**src/rtl/sdc_pkg.sv**
```systemverilog
// Shared SD card data-path definitions: command indices, error codes, tf_mode bits, sequencer states.
// Package only; it holds no logic and adds no latency.
package sdc_pkg;

    localparam logic [5:0] CMD12 = 6'd12;
    localparam logic [5:0] CMD17 = 6'd17;
    localparam logic [5:0] CMD18 = 6'd18;

    localparam int TF_BLKCNT_EN = 1;
    localparam int TF_READ      = 4;
    localparam int TF_MULTI     = 5;

    typedef enum logic [2:0] {
        ERR_NONE  = 3'd0,
        ERR_CMD   = 3'd1,
        ERR_TMO   = 3'd2,
        ERR_CRC   = 3'd3,
        ERR_ARG   = 3'd4,
        ERR_ABORT = 3'd5
    } err_e;

    typedef enum logic [2:0] {
        S_IDLE, S_ISSUE, S_WAIT_RSP, S_WAIT_BLK, S_CHECK, S_STOP, S_STOP_RSP, S_DONE
    } state_e;

    function automatic logic [15:0] mk_cmd(input logic [5:0] idx, input logic [7:0] flgs);
        return {2'b00, idx, flgs};
    endfunction

    function automatic logic [15:0] mk_tf(input logic multi);
        logic [15:0] tf;
        tf               = '0;
        tf[TF_BLKCNT_EN] = 1'b1;
        tf[TF_READ]      = 1'b1;
        tf[TF_MULTI]     = multi;
        return tf;
    endfunction

endpackage

```
**src/rtl/sdc_crc16_ser.sv**
```systemverilog
// Serial CRC16-CCITT (x^16+x^12+x^5+1), init 0, MSB first; one bit per clock when en is high.
// Result is valid the cycle after the last enabled bit; clr takes priority over en.
module sdc_crc16_ser (
    input  logic        sdc_clk,
    input  logic        reset,
    input  logic        clr,
    input  logic        en,
    input  logic        din,
    output logic [15:0] crc
);

    logic fb;

    assign fb = din ^ crc[15];

    always_ff @(posedge sdc_clk) begin
        if (reset || clr) begin
            crc <= 16'h0000;
        end else if (en) begin
            crc <= {crc[14:0], 1'b0} ^ (fb ? 16'h1021 : 16'h0000);
        end
    end

endmodule

```
**src/rtl/sdc_rd_xfer_seq.sv**
```systemverilog
// SD read sequencer: issues CMD17/CMD18, times out and CRC-checks each block, stops multi-block reads with CMD12.
// cmd_req is held until cmd_ack; block results appear one cycle after rx_crc_strb.
import sdc_pkg::*;

module sdc_rd_xfer_seq #(
    parameter logic [23:0] TMO_CLKS  = 24'd2_500_000,
    parameter logic [7:0]  RESP_FLGS = 8'h1A,
    parameter logic [12:0] BLK_BITS  = 13'd4096
) (
    input  logic        sdc_clk,
    input  logic        reset,
    input  logic        start,
    input  logic [15:0] blk_cnt,
    input  logic        d0_in,
    input  logic        abort,
    output logic        cmd_req,
    output logic [15:0] cmd_word,
    input  logic        cmd_ack,
    input  logic        cmd_done,
    input  logic        cmd_err,
    output logic [15:0] tf_mode,
    input  logic        rx_tfc,
    input  logic        rx_crc_strb,
    input  logic [15:0] rx_crc,
    output logic        blk_done,
    output logic [15:0] blks_left,
    output logic        busy,
    output logic        done_strb,
    output logic [2:0]  err_code
);

    state_e      state, state_nxt, err_exit;
    err_e        err_q, err_val;
    logic        err_set, blk_ok, sbit_take, tmo_hit;
    logic        multi_q, d0_prev, rcv, seen;
    logic [23:0] tmo_q;
    logic [12:0] bit_cnt;
    logic [15:0] crc_loc, cmd_word_q, tf_mode_q, blks_left_q;

    assign err_exit  = multi_q ? S_STOP : S_DONE;
    assign sbit_take = (state == S_WAIT_BLK) && !abort && !seen && d0_prev && !d0_in;
    assign tmo_hit   = (state == S_WAIT_BLK) && !seen && (tmo_q <= 24'd1);

    always_ff @(posedge sdc_clk) begin
        if (reset) state <= S_IDLE;
        else       state <= state_nxt;
    end

    always_comb begin
        state_nxt = state;
        err_set   = 1'b0;
        err_val   = ERR_NONE;
        blk_ok    = 1'b0;
        cmd_req   = 1'b0;
        case (state)
            S_IDLE: if (start) begin
                err_set = 1'b1;
                if (blk_cnt == 16'd0) begin
                    err_val   = ERR_ARG;
                    state_nxt = S_DONE;
                end else begin
                    state_nxt = S_ISSUE;
                end
            end
            S_ISSUE: begin
                cmd_req = 1'b1;
                if (cmd_ack) state_nxt = S_WAIT_RSP;
            end
            S_WAIT_RSP: if (abort) begin
                err_set = 1'b1; err_val = ERR_ABORT; state_nxt = err_exit;
            end else if (cmd_done) begin
                if (cmd_err) begin
                    err_set = 1'b1; err_val = ERR_CMD; state_nxt = S_DONE;
                end else begin
                    state_nxt = S_WAIT_BLK;
                end
            end
            S_WAIT_BLK: if (abort) begin
                err_set = 1'b1; err_val = ERR_ABORT; state_nxt = err_exit;
            end else if (!sbit_take && tmo_hit) begin
                err_set = 1'b1; err_val = ERR_TMO; state_nxt = err_exit;
            end else if (seen && rx_crc_strb) begin
                // A strobe before any start bit would compare a stale CRC, so it is ignored.
                state_nxt = S_CHECK;
            end
            S_CHECK: if (abort) begin
                err_set = 1'b1; err_val = ERR_ABORT; state_nxt = err_exit;
            end else if (rx_crc == crc_loc) begin
                blk_ok    = 1'b1;
                state_nxt = (blks_left_q <= 16'd1) ? err_exit : S_WAIT_BLK;
            end else begin
                err_set = 1'b1; err_val = ERR_CRC; state_nxt = err_exit;
            end
            S_STOP: begin
                cmd_req = 1'b1;
                if (cmd_ack) state_nxt = S_STOP_RSP;
            end
            S_STOP_RSP: if (cmd_done) begin
                if (cmd_err && err_q == ERR_NONE) begin
                    err_set = 1'b1; err_val = ERR_CMD;
                end
                state_nxt = S_DONE;
            end
            S_DONE:  state_nxt = S_IDLE;
            default: state_nxt = S_IDLE;
        endcase
    end

    always_ff @(posedge sdc_clk) begin
        if (reset) begin
            err_q       <= ERR_NONE;
            multi_q     <= 1'b0;
            d0_prev     <= 1'b1;
            rcv         <= 1'b0;
            seen        <= 1'b0;
            tmo_q       <= 24'd0;
            bit_cnt     <= 13'd0;
            cmd_word_q  <= 16'h0000;
            tf_mode_q   <= 16'h0000;
            blks_left_q <= 16'h0000;
        end else begin
            d0_prev <= d0_in;
            if (err_set) err_q <= err_val;

            if (state == S_IDLE && start) begin
                blks_left_q <= blk_cnt;
                if (blk_cnt != 16'd0) begin
                    multi_q    <= (blk_cnt != 16'd1);
                    cmd_word_q <= mk_cmd((blk_cnt == 16'd1) ? CMD17 : CMD18, RESP_FLGS);
                    tf_mode_q  <= mk_tf(blk_cnt != 16'd1);
                end
            end else if (blk_ok && blks_left_q != 16'd0) begin
                blks_left_q <= blks_left_q - 16'd1;
            end

            if (state_nxt == S_STOP && state != S_STOP) begin
                cmd_word_q <= mk_cmd(CMD12, RESP_FLGS);
                tf_mode_q  <= 16'h0000;
            end else if (state_nxt == S_DONE) begin
                tf_mode_q  <= 16'h0000;
            end

            // The timeout window restarts at each command ack and after every accepted block.
            if ((state == S_ISSUE && cmd_ack) || (state == S_CHECK && state_nxt == S_WAIT_BLK)) begin
                tmo_q <= TMO_CLKS;
            end else if (state == S_WAIT_BLK && !seen && tmo_q != 24'd0) begin
                tmo_q <= tmo_q - 24'd1;
            end

            seen <= (state_nxt == S_WAIT_BLK) && (seen || sbit_take);

            if (sbit_take) begin
                rcv     <= 1'b1;
                bit_cnt <= 13'd0;
            end else if (state_nxt != S_WAIT_BLK || rx_tfc) begin
                rcv <= 1'b0;
            end else if (rcv) begin
                bit_cnt <= bit_cnt + 13'd1;
                if (bit_cnt == BLK_BITS - 13'd1) rcv <= 1'b0;
            end
        end
    end

    sdc_crc16_ser u_crc (
        .sdc_clk (sdc_clk),
        .reset   (reset),
        .clr     (sbit_take),
        .en      (rcv),
        .din     (d0_in),
        .crc     (crc_loc)
    );

    assign cmd_word  = cmd_word_q;
    assign tf_mode   = tf_mode_q;
    assign blks_left = blks_left_q;
    assign blk_done  = blk_ok;
    assign busy      = (state != S_IDLE);
    assign done_strb = (state == S_DONE);
    assign err_code  = err_q;

endmodule
```
**config.mk**
```make
export PLATFORM = asap7
export DESIGN_NAME = sdc_rd_xfer_seq
export DESIGN_NICKNAME = d
export VERILOG_FILES = /design/src/rtl/sdc_pkg.sv /design/src/rtl/sdc_crc16_ser.sv /design/src/rtl/sdc_rd_xfer_seq.sv
export SDC_FILE = /design/constraint.sdc
export NUM_CORES = 1
export LEC_CHECK = 0
export BUFFER_PORTS_ARGS = -buffer_cell BUFx2_ASAP7_75t_R
export CORE_MARGIN = 1
export CORE_UTILIZATION = 30
export CORNER = TC
export CTS_CLUSTER_SIZE = 24
export DETAILED_ROUTE_END_ITERATION = 10
export GPL_ROUTABILITY_DRIVEN = 0
export SETUP_SLACK_MARGIN = 2.0
export SYNTH_ARGS = -nofsm -noshare
export SYNTH_HDL_FRONTEND = slang
export SYNTH_SLANG_ARGS = --single-unit
```
**constraint.sdc**
```tcl
# times in ps, capacitances in fF
create_clock -name sdc_clk -period 875 [get_ports sdc_clk]
set_input_delay 43.75 -clock sdc_clk [delete_from_list [all_inputs] [get_ports sdc_clk]]
set_output_delay 43.75 -clock sdc_clk [all_outputs]
set_load 1 [all_outputs]
```
* Word-level counts from Yosys, hierarchy flattened
Cells that the tools add are included.
Word-level totals: input bits 42, register bits 90, logic and storage cells 137, output and inout bits 55
Cells by class: bitwise gates (word level) 3, $add $sub $neg 3, equality and inequality tests 16, reduce and logical (&&, ||, !) cells 43, mux-type cells 56, magnitude comparators 2
Operator list (number):
- $mux W3 | 19
- $mux W22 | 2
- $mux W12 | 3
- $mux W16 | 2
- $reduce_bool A16 Y1 | 2
- $le A24 B1 Y1 const B | 1
- $pmux W3 S8 | 1
- $reduce_bool A24 Y1 | 1
- $sub A24 B1 Y24 const B | 1
- $mux W1 | 22
- $eq A3 B3 Y1 const B | 6
- $eq A16 B1 Y1 const B | 1
- $eq A16 B16 Y1 | 1
- $le A16 B1 Y1 const B | 1
- $logic_and A1 B1 Y1 | 16
- $logic_not A16 Y1 | 1
- $ne A16 B1 Y1 const B | 1
- $sub A16 B1 Y16 const B | 1
- $xor A16 B16 Y16 | 1
- $pmux W3 S5 | 1
- $add A13 B1 Y13 const B | 1
- $eq A13 B12 Y1 const B | 1
- $mux W13 | 1
- $eq A3 B2 Y1 const B | 3
- 15 further kinds | 33

* Logic depth before layout (Yosys ltp)
Gate-level depths: netlist of the first run.
depth in word-level cells 14, depth in mapped cells 12, gate-level depth less buffers 8

* Cells and area by module
From an unflattened synthesis of the first run, not the netlist that was laid out.
Second synthesis, totals: cells, all modules 608, area total of the unflattened synthesis 75.058 µm²
By module, submodules not included:
- sdc_rd_xfer_seq | cells an instance 530, area an instance 64.735 µm², sequential area each 20.412 µm², instances 1
- sdc_crc16_ser | cells an instance 78, area an instance 10.323 µm², sequential area each 4.666 µm², instances 1

* Worst setup path before layout of the first run
Ideal clock, no wire load.
path kind flip-flop to flip-flop, from register state[2], to register bit_cnt[9], path buffers 2, data arrival time 370.5 ps, data required time 853.5 ps, stages on the path, launching flop included 11, setup time 21.5 ps, path slack 482.9 ps, clock period less this slack 392.1 ps, cell sequence DFFHQNx1 > INVx1 > AND3x1 > BUFx3 > AND2x2 > AND4x2 > NOR3x1 > OR3x2 > BUFx6f > OR3x1 > AOI21x1
Between the ends: longest elaborated chain between the ends 14, elaborated cells on any way between the ends 31, those cells by class 8 x eq/ne; 10 x mux; 1 x bitwise; 12 x reduce/logical
RTL lines:
- from (decl) | line sdc_rd_xfer_seq.sv:32 | state_e state, state_nxt, err_exit;
- from (signal assigned) | line sdc_rd_xfer_seq.sv:46 | else state <= state_nxt;
- $eq A3 B2 Y1 | line sdc_rd_xfer_seq.sv:41, sdc_rd_xfer_seq.sv:42, sdc_rd_xfer_seq.sv:55
- $logic_and A1 B1 Y1 (4 in a row) | line sdc_rd_xfer_seq.sv:41 | assign sbit_take = (state == S_WAIT_BLK) && !abort && !seen && d0_prev && !d0_in;
- $logic_not A1 Y1 | line sdc_rd_xfer_seq.sv:80 | end else if (!sbit_take && tmo_hit) begin
- $logic_and A1 B1 Y1 | line sdc_rd_xfer_seq.sv:80
- $mux W3 | line sdc_rd_xfer_seq.sv:80
- $mux W3 | line sdc_rd_xfer_seq.sv:78 | S_WAIT_BLK: if (abort) begin
- $pmux W3 S8 | line sdc_rd_xfer_seq.sv:55 | case (state)
- $ne A3 B2 Y1 | line sdc_rd_xfer_seq.sv:155 | end else if (state_nxt != S_WAIT_BLK || rx_tfc) begin
- $logic_or A1 B1 Y1 | line sdc_rd_xfer_seq.sv:155
- $not A1 Y1 (no line)
- $reduce_and A2 Y1 (no line)
- to (signal assigned) | line sdc_rd_xfer_seq.sv:158 | bit_cnt <= bit_cnt + 13'd1;
- to (decl) | line sdc_rd_xfer_seq.sv:37 | logic [12:0] bit_cnt;
Several ways; a longest one is shown, not always the timed one. A chain may end at the register's enable or synchronous reset.

* Worst setup path after layout of the first run
from register state[0], to register bit_cnt[5]
The elaborated chain is that of the path after synthesis.

==> results of run 1 <==
## final cells by class
type,count,area (µm²)
Inverter,52,2.33
Tie cell,21,0.919
Multi-Input combinational cell,380,40.8
Tap cell,114,3.32
Sequential cell,86,25.1
Clock inverter,1,0.0729
Timing Repair Buffer,75,5.47
Clock buffer,15,1.94
Fill cell,1139,158
## routing by layer
| layer | share of wire (%) | GRT usage (%) | routed length [µm] | vias up |
|---|---|---|---|---|
| M1 | - | - | - | 2025 |
| M2 | 43 | 13.0 | 603 | 2567 |
| M3 | 45 | 10.5 | 636 | 202 |
| M4 | 6.0 | 1.79 | 85 | 82 |
| M5 | 6.4 | 2.49 | 90 | 0 |
| M6 | 0 | 0 | 0 | 0 |
| M7 | 0 | 0 | 0 | - |
## critical path: stages, from the launching register on
cell	delay, ps
DFFHQNx1	85
AND3x1	51
NAND2x1	52
AND5x1	52
OR5x1	61
OR3x2	67
OR5x1	57
NAND2x1	13
## cells in the final DEF (no fill, tap or decap), drive strengths merged, types with 3 or more instances in the layout
cell type  count
AND2          37
AND3          42
AND4          24
AND5          13
AO21          29
AOI21         26
AOI211         3
BUF           90
DFFHQN        86
INV           53
NAND2         33
NOR2          21
NOR3           5
OA21          16
OA211         16
OAI21         13
OR2            8
OR3           25
OR4            7
OR5            4
TIELO         21
XNOR2         26
XOR2          23
## cell families (layout without fill, tap and decap cells)
logic type	count (synthesis)	count (layout)	share of synthesized area, %
AO/OA/AOI/OAI	110	110	16.9
buffers and inverters	99	143	8.35
XOR/XNOR	49	49	10.9
other	1	21	0.0608
flip-flops	86	86	34.9
AND/OR/NAND/NOR	221	221	28.9
## worst paths after layout
kind	start	end	cells past startpoint	slack (ps)
worst max-delay path	state[0]	bit_cnt[5]	7	423
worst max register to register	state[0]	bit_cnt[5]	7	423
worst min-delay path	d0_in	d0_prev	2	7
worst min register to register	cmd_word[12]	cmd_word[12]	1	53
## registers in the layout (all words and copies together), names as in the netlist
register   cells
d0_prev        1
state          3
rcv            1
u_crc.crc     16
bit_cnt       13
multi_q        1
err_code       3
seen           1
tf_mode        2
cmd_word       5
tmo_q         24
blks_left     16
## power groups by stage
stage	Clock, mW	Combinational (mW)	Sequential, mW
6_report	0.0815	0.186	0.172
5_1_grt	0.0867	0.197	0.174
4_1_cts	0.0829	0.188	0.172
3_5_place_dp	0	0.187	0.177
3_3_place_gp	0	0.187	0.177
2_1_floorplan	0	0.163	0.173
==> qor.yml, run 1 <==
path_max_fanout: 17
start_kind: "register"
via_per_inst: 6.55
end_kind: "register"
clock_skew_ps: 5.10
slew_violations: 0
finalSetupTns_ps: 0
ys_ff_latch: 86
drc: 0
ant_nets: 0
maxCapViolCount: 0
whs_ps: 6.51
power.total_mw: 0.439
avgSynthCellArea_um2: 0.127
p_leak_nw: 71.8
comb_power_share_pct: 42.4
core-area_um2: 238
tightestPinTransition_ps: 216
dpl.cell_count: 728
synthDistinctLibCells: 34
critPathKind: "register to register"
maxSlewHeadroom_pct: 32.4
clk_latency_ps: 66
clockPowerShare_pct: 18.6
power_density_mw_per_mm2: 5500
holdBufCountCts: 0
yosysTopAreaCellShare_pct: 34.9
grt_pass1_wl_um: 2210
clk_pin_slew_worst_paths_ps: 25
ys_warn_count: 1
initial_core_util_pct: 30.3
die_w_um: 17.5
wl_per_cell_um: 1.90
syn_area_um2: 71.9
p_int_mw: 0.283
fin_cells: 744
rows: 57
postCtsSetupRepairBufs: 0
fp.dieH_um: 17.5
swShare_pct: 35.7
crit_required_ps: 928
wl_um: 1420
cts_buffers: 9
rsz0062_at_grt: "no"
die_area_um2: 306
port_buffers: 75
area_growth_pct: 11.1
yosysTopAreaCell: "DFFHQNx1"
drt_first_iter_violations: 114
min_path_type: "input port to register"
fin_ws_ps: 423
fin_crit_sh_pct: 51.6
seq_power_share_pct: 39.1
root_buffer: "BUFx4"
grt_max_degree: 28
grt_overflow: 0
final.min_clock_period_ps: 452
seq_area_frac_synth_pct: 34.9
n_antenna_cell: 0
yosys-top-cells-area: "DFFHQNx1, XNOR2x2, XOR2x2"
cts_sinks: 86
cts_max_path_buffers: 2
place_area_um2: 77.9
htree_levels: 3
p_switching_mw: 0.157
first_pass_iters: 3
critPathArrivalTime_ps: 504
vias: 4876
fin_util_pct: 33.6
yosysMostFrequentCell: "DFFHQNx1"
pin_count: 97
setup-violations-final: 0
synth_flop_cell: "DFFHQNx1"
finalHoldViolations: 0
pre_cts_ws_ps: 422
async_flop_share_pct: 0
nets: 667
grt.total_usage_pct: 5.65
status: "completed"
dp_hpwl_um: 1090
grt_pass1_vias: 4677
synthCells: 566
ctsResizeCount: 0
cts_tree: "done"
clock.fmax_mhz: 2210
fin_area_um2: 79.9
peakVddDrop_v: 0.00122
synth_common_cells: "DFFHQNx1, INVx1, AND3x1, BUFx2, AND2x2"
drive_above_1_share_pct: 35.2
Note: power is estimated with default switching activity, not from simulation.
==> run 2, diff against run 1 <==
clock period = 385 ps   (was 875 ps; I/O delays follow)
==> run 2 against run 1 <==
First-iteration DRC count rose by 3.5%. Die area did not move. Register-to-register slack lost 410 ps. Highest routed layer unchanged. Final cell count is 11% higher. Power rose to 2.6 times the previous value. Largest cell class unchanged. Worst hold slack got worse by 3.3 ps. Critical endpoint is now bit_cnt[9]. Sequential power grew 120%. Global-route usage is 0.41 points higher. Utilization increased by 3.4 points.
==> qor.yml, run 2 (synthesis results as in run 1) <==
status: "completed"
pin_count: 97  # unchanged
core-area_um2: 238  # unchanged
via_per_inst: 6.39  # -2.5%
wl_per_cell_um: 1.82  # -4.5%
crit_chain: "AND5x1 > AND4x1 > AND5x1 > OR4x1 > NOR3x2 > OR3x2 > BUFx6f > OR3x1 > AOI21x1"
rsz0062_at_grt: "yes"
rows: 57  # unchanged
p_leak_nw: 85.8  # +20%
cp.depth: 9  # +2
grt_pass1_vias: 5172  # +11%
ant_nets: 0  # unchanged
largest_reg_flops: 24  # unchanged
crit_end: "bit_cnt[9]"
wl_um: 1500  # +5.9%
peakVddDrop_v: 0.00324  # +170%
min_path_type: "input port to register"
cpMaxStageDelayCell: "DFFHQNx1"
first_pass_iters: 4  # +1
maxCapViolCount: 0  # unchanged
cts_max_path_buffers: 2  # unchanged
root_buffer: "BUFx4"
reg2reg_from: "tmo_q[16]"
clk_latency_ps: 68  # about the same
htree_levels: 3  # unchanged
area_growth_pct: 22.4
cts_tree: "done"
fin_crit_sh_pct: 96.2  # +45 points
fin_util_pct: 37.0  # +3.4 points
cts_sinks: 86  # unchanged
clock.fmax_mhz: 2700  # +22%
final.min_clock_period_ps: 370  # -81.4 ps
cts_buffers: 9  # unchanged
grt.total_usage_pct: 6.06  # +0.41 points
critPathKind: "register to register"
grt_overflow: 0  # unchanged
drt_first_iter_violations: 118  # +3.5%
slew_violations: 0  # unchanged
tightestPinTransition_ps: 156  # -60.1 ps
finalHoldViolations: 0  # unchanged
die_w_um: 17.5  # unchanged
path_buf_inv: 1  # +1
cpMostUsedCell: "AND5x1"
finalSetupTns_ps: 0  # unchanged
r2r-end: "bit_cnt[9]"
nFillCells: 1161  # +1.9%
layout_common_cells: "BUFx2, DFFHQNx1, BUFx3"
regMostFlops: "tmo_q"
drc: 0  # unchanged
n_antenna_cell: 0  # unchanged
crit_required_ps: 437  # -491 ps
dp_hpwl_um: 1150  # +5.7%
cpLargestDelayFamily: "simple AND/OR/NAND/NOR gates"
layout_commonest_cell: "BUFx2"
grt_pass1_wl_um: 2410  # +8.7%
rr_worst_depth: 9  # +2
holdPathStages: 4  # +2
path_max_fanout: 5  # -12
clock_skew_ps: 6.16  # +1.05 ps
power_density_mw_per_mm2: 12800  # +130%
die_area_um2: 306  # unchanged
critPathArrivalTime_ps: 422  # -82 ps
start_kind: "register"
grt_max_degree: 24  # -14%
rrSetupSlack_ps: 15  # -409 ps
maxSlewHeadroom_pct: 51.2  # +19 points
vias: 5270  # +8.1%
fp.dieH_um: 17.5  # unchanged
clk_pin_slew_worst_paths_ps: 31  # +6 ps
cp-startpoint: "tmo_q[16]"
power.total_mw: 1.13  # +160%
end_kind: "register"
slowest_delay_ps: 61  # -24 ps
nets: 748  # +12%
setup-violations-final: 0  # unchanged
port_buffers: 75  # unchanged
drive_above_1_share_pct: 43.3  # +8.1 points
initial_core_util_pct: 30.3  # unchanged
-- run 2: changes by cell type in the layout (fill, tap and decap cells not counted), moves of 2 or more --
cell,delta
BUFx2,+22
INVx6,+2
BUFx3,+54
BUFx24,+2
BUFx6f,+3
-- run 2: final cells by class --
cell class	count	area, µm²	share of cell area, %
Clock buffer	14	2.55	2.90
Clock inverter	2	0.233	0.265
Timing Repair Buffer	156	12.4	14.1
Tap cell	114	3.32	3.78
Multi-Input combinational cell	380	41.2	46.8
Sequential cell	86	25.1	28.5
Inverter	52	2.35	2.67
Tie cell	21	0.919	1.04
-- run 2: worst min-delay path by stage --
stage,slack (ps),start,to
2_1_floorplan,30,d0_in,d0_prev
3_3_place_gp,53,d0_in,d0_prev
6_report,3,reset,u_crc.crc[5]
3_5_place_dp,53,d0_in,d0_prev
4_1_cts,0.2,reset,u_crc.crc[5]
5_1_grt,0.4,reset,u_crc.crc[5]
-- run 2: what timing repair did --
action | CTS | global route
setup buffers | 0 | 3
resized for setup | 0 | 2
hold buffers | 24 | 0
endpoints found under the setup margin | 0 | 13
endpoints found under the hold margin | 21 | 0
-- run 2: worst register-to-register path: stages, from the launching register on --
cell and delay [ps]:
DFFHQNx1 61, AND5x1 49, AND4x1 41, AND5x1 44, OR4x1 29, NOR3x2 21, OR3x2 44, BUFx6f 24
OR3x1 31, AOI21x1 13
-- run 2: where the power goes --
part	total, mW	internal (mW)	switching, mW	leakage [nW]
Combinational	0.507	0.262	0.245	62.8
Clock	0.240	0.139	0.102	3.97
Sequential	0.379	0.341	0.0378	19.1
Total	1.13	0.742	0.384	85.8
-- run 2: per-layer routing --
metal | global-route usage (%) | wire length (µm) | vias up
M7 | 0 | 0 | -
M6 | 0 | 0 | 0
M5 | 2.27 | 78 | 0
M4 | 1.93 | 94 | 76
M3 | 11.7 | 707 | 224
M2 | 13.7 | 618 | 2784
M1 | - | - | 2186
-- run 2: stage by stage --
step	instance area, µm²	worst slack, ps	cells	hold WS, ps
final	88.0	14.7	825	3.17
after global placement	82.9	9.68	782	53.2
after global routing	88.0	0.628	825	0.363
after CTS	87.5	3.26	822	0.243
after detailed placement	82.9	6.50	782	53.3
after floorplan	73.0	2.15	586	29.9
==> run 3, diff against run 2 <==
--- a/constraint.sdc
+++ b/constraint.sdc
@@ -3,3 +3,3 @@
 set_input_delay 19.25 -clock sdc_clk [delete_from_list [all_inputs] [get_ports sdc_clk]]
 set_output_delay 19.25 -clock sdc_clk [all_outputs]
-set_load 1 [all_outputs]
+set_load 10 [all_outputs]
==> run 3 against run 2 <==
Sequential power about the same. Highest routed layer unchanged. Worst hold slack got worse by 0.59 ps. Sequential share of layout area decreased by 0.075 points. Combinational power increased by 26%. Setup slack got worse by 0.093 ps. Critical path type unchanged. Routed wire length decreased by 0.33%. Via count decreased by 0.51%. Clock power about the same.
==> qor.yml, run 3 (synthesis results as in run 1) <==
status: "completed"
clock_skew_ps: 6.09  # -0.0707 ps
power_density_mw_per_mm2: 14200  # +11%
clk_latency_ps: 68  # about the same
port_buffers: 75  # unchanged
wl_per_cell_um: 1.81  # -0.33%
peakVddDrop_v: 0.00459  # +42%
vias: 5243  # -0.51%
die_area_um2: 306  # unchanged
cts_max_path_buffers: 2  # unchanged
clock.fmax_mhz: 2700  # about the same
pin_count: 97  # unchanged
cts_buffers: 9  # unchanged
cts_sinks: 86  # unchanged
grt_overflow: 0  # unchanged
regMostFlops: "tmo_q"
core-area_um2: 238  # unchanged
fin_cells: 825  # unchanged
wl_m2_um: 613  # -0.81%
fin_crit_sh_pct: 96.2  # about the same
via_per_inst: 6.36  # -0.51%
layout_common_cells: "BUFx2, DFFHQNx1, BUFx3"
root_buffer: "BUFx4"
dp_hpwl_um: 1150  # unchanged
route.m3.wl_um: 703  # -0.57%
dpl.cell_count: 782  # unchanged
p_leak_nw: 85.9  # +0.15%
maxSlewHeadroom_pct: 51.2  # about the same
rsz0062_at_grt: "no"
grt_max_degree: 24  # unchanged
routed-wl-m4_um: 99  # +5.3%
rows: 57  # unchanged
largest_reg_flops: 24  # unchanged
crit_required_ps: 437  # about the same
path_max_fanout: 5  # unchanged
critPathKind: "register to register"
finalSetupTns_ps: 0  # unchanged
critPathArrivalTime_ps: 423  # about the same
drc: 0  # unchanged
tightestPinTransition_ps: 156  # -0.156 ps
drive_above_1_share_pct: 43.6  # +0.28 points
fp.dieH_um: 17.5  # unchanged
drt_first_iter_violations: 82  # -31%
end_kind: "register"
grt_pass1_wl_um: 2410  # unchanged
setup-violations-final: 0  # unchanged
layout_commonest_cell: "BUFx2"
initial_core_util_pct: 30.3  # unchanged
grt_pass1_vias: 5172  # unchanged
maxCapViolCount: 0  # unchanged
final.min_clock_period_ps: 370  # +0.0933 ps
clk_pin_slew_worst_paths_ps: 31  # about the same
first_pass_iters: 4  # unchanged
htree_levels: 3  # unchanged
start_kind: "register"
nets: 748  # unchanged
die_w_um: 17.5  # unchanged
slew_violations: 0  # unchanged
power.total_mw: 1.26  # +12%
finalHoldViolations: 0  # unchanged
wl_um: 1490  # -0.33%
cts_tree: "done"
grt.total_usage_pct: 6.06  # unchanged
n_antenna_cell: 0  # unchanged
ant_nets: 0  # unchanged
dr.max_layer_used: "M5"
area_growth_pct: 22.7
min_path_type: "input port to register"
[run 3: changes by cell type in the layout (fill, tap and decap cells not counted)]
cell,previous run,this run
NAND2x2,1,2
AND5x1,12,11
NAND2x1,32,31
AND5x2,1,2
[run 3: routing by layer]
metal / up-vias / track usage (%)
M2: 2751 / 13.7
M3: 229 / 11.7
M4: 77 / 1.93
M5: 0 / 2.27
M6: 0 / 0
M1: 2186 / -
M7: - / 0
[run 3: path summary, 6_finish.rpt]
| check | start | to | slack, ps | cells past startpoint |
|---|---|---|---|---|
| setup / recovery | tmo_q[16] | bit_cnt[9] | 15 | 9 |
| hold / removal | reset | u_crc.crc[5] | 3 | 4 |
| setup reg to reg | tmo_q[16] | bit_cnt[9] | 15 | 9 |
| hold reg to reg | cmd_word[12] | cmd_word[12] | 54 | 1 |
[run 3: what timing repair did]
| action | in CTS | in global routing |
|---|---|---|
| hold endpoints to repair | 21 | 0 |
| resized for setup | 0 | 4 |
| setup endpoints to repair | 0 | 14 |
| setup buffers | 0 | 3 |
| hold buffers | 24 | 0 |
[run 3: worst max-delay path, stage by stage, from the launching register on]
cell and delay [ps]:
DFFHQNx1 61, AND5x1 49, AND4x1 41, AND5x1 43
OR4x1 29, NOR3x2 20, OR3x2 44, BUFx6f 24
OR3x1 30, AOI21x1 13
[run 3: report_power, final]
group | internal [mW] | total, mW | switching, mW
logic | 0.264 | 0.637 | 0.373
clock network | 0.139 | 0.240 | 0.102
registers | 0.341 | 0.379 | 0.0378
[run 3: through the flow]
| stage | instance area [µm²] | hold WS [ps] | setup WS, ps | util, % |
|---|---|---|---|---|
| after floorplan | 73.0 | 29.9 | 2.15 | - |
| after global placement | 82.9 | 53.2 | 9.68 | 34.9 |
| after detailed placement | 82.9 | 53.3 | 6.50 | 34.9 |
| after CTS | 87.5 | 0.243 | 3.26 | 36.8 |
| after global routing | 88.3 | 0.363 | 3.19 | 37.1 |
| final | 88.3 | 2.58 | 14.6 | 37.1 |
[run 3: final cells by class]
class	instances	area, µm²
tie cells	21	0.919
flip-flops and latches	86	25.1
clock inverters	2	0.233
inverters	52	2.35
clock buffers	14	2.55
multi-input cells	380	41.4
repair buffers	156	12.4
fillers	1163	149
well taps	114	3.32
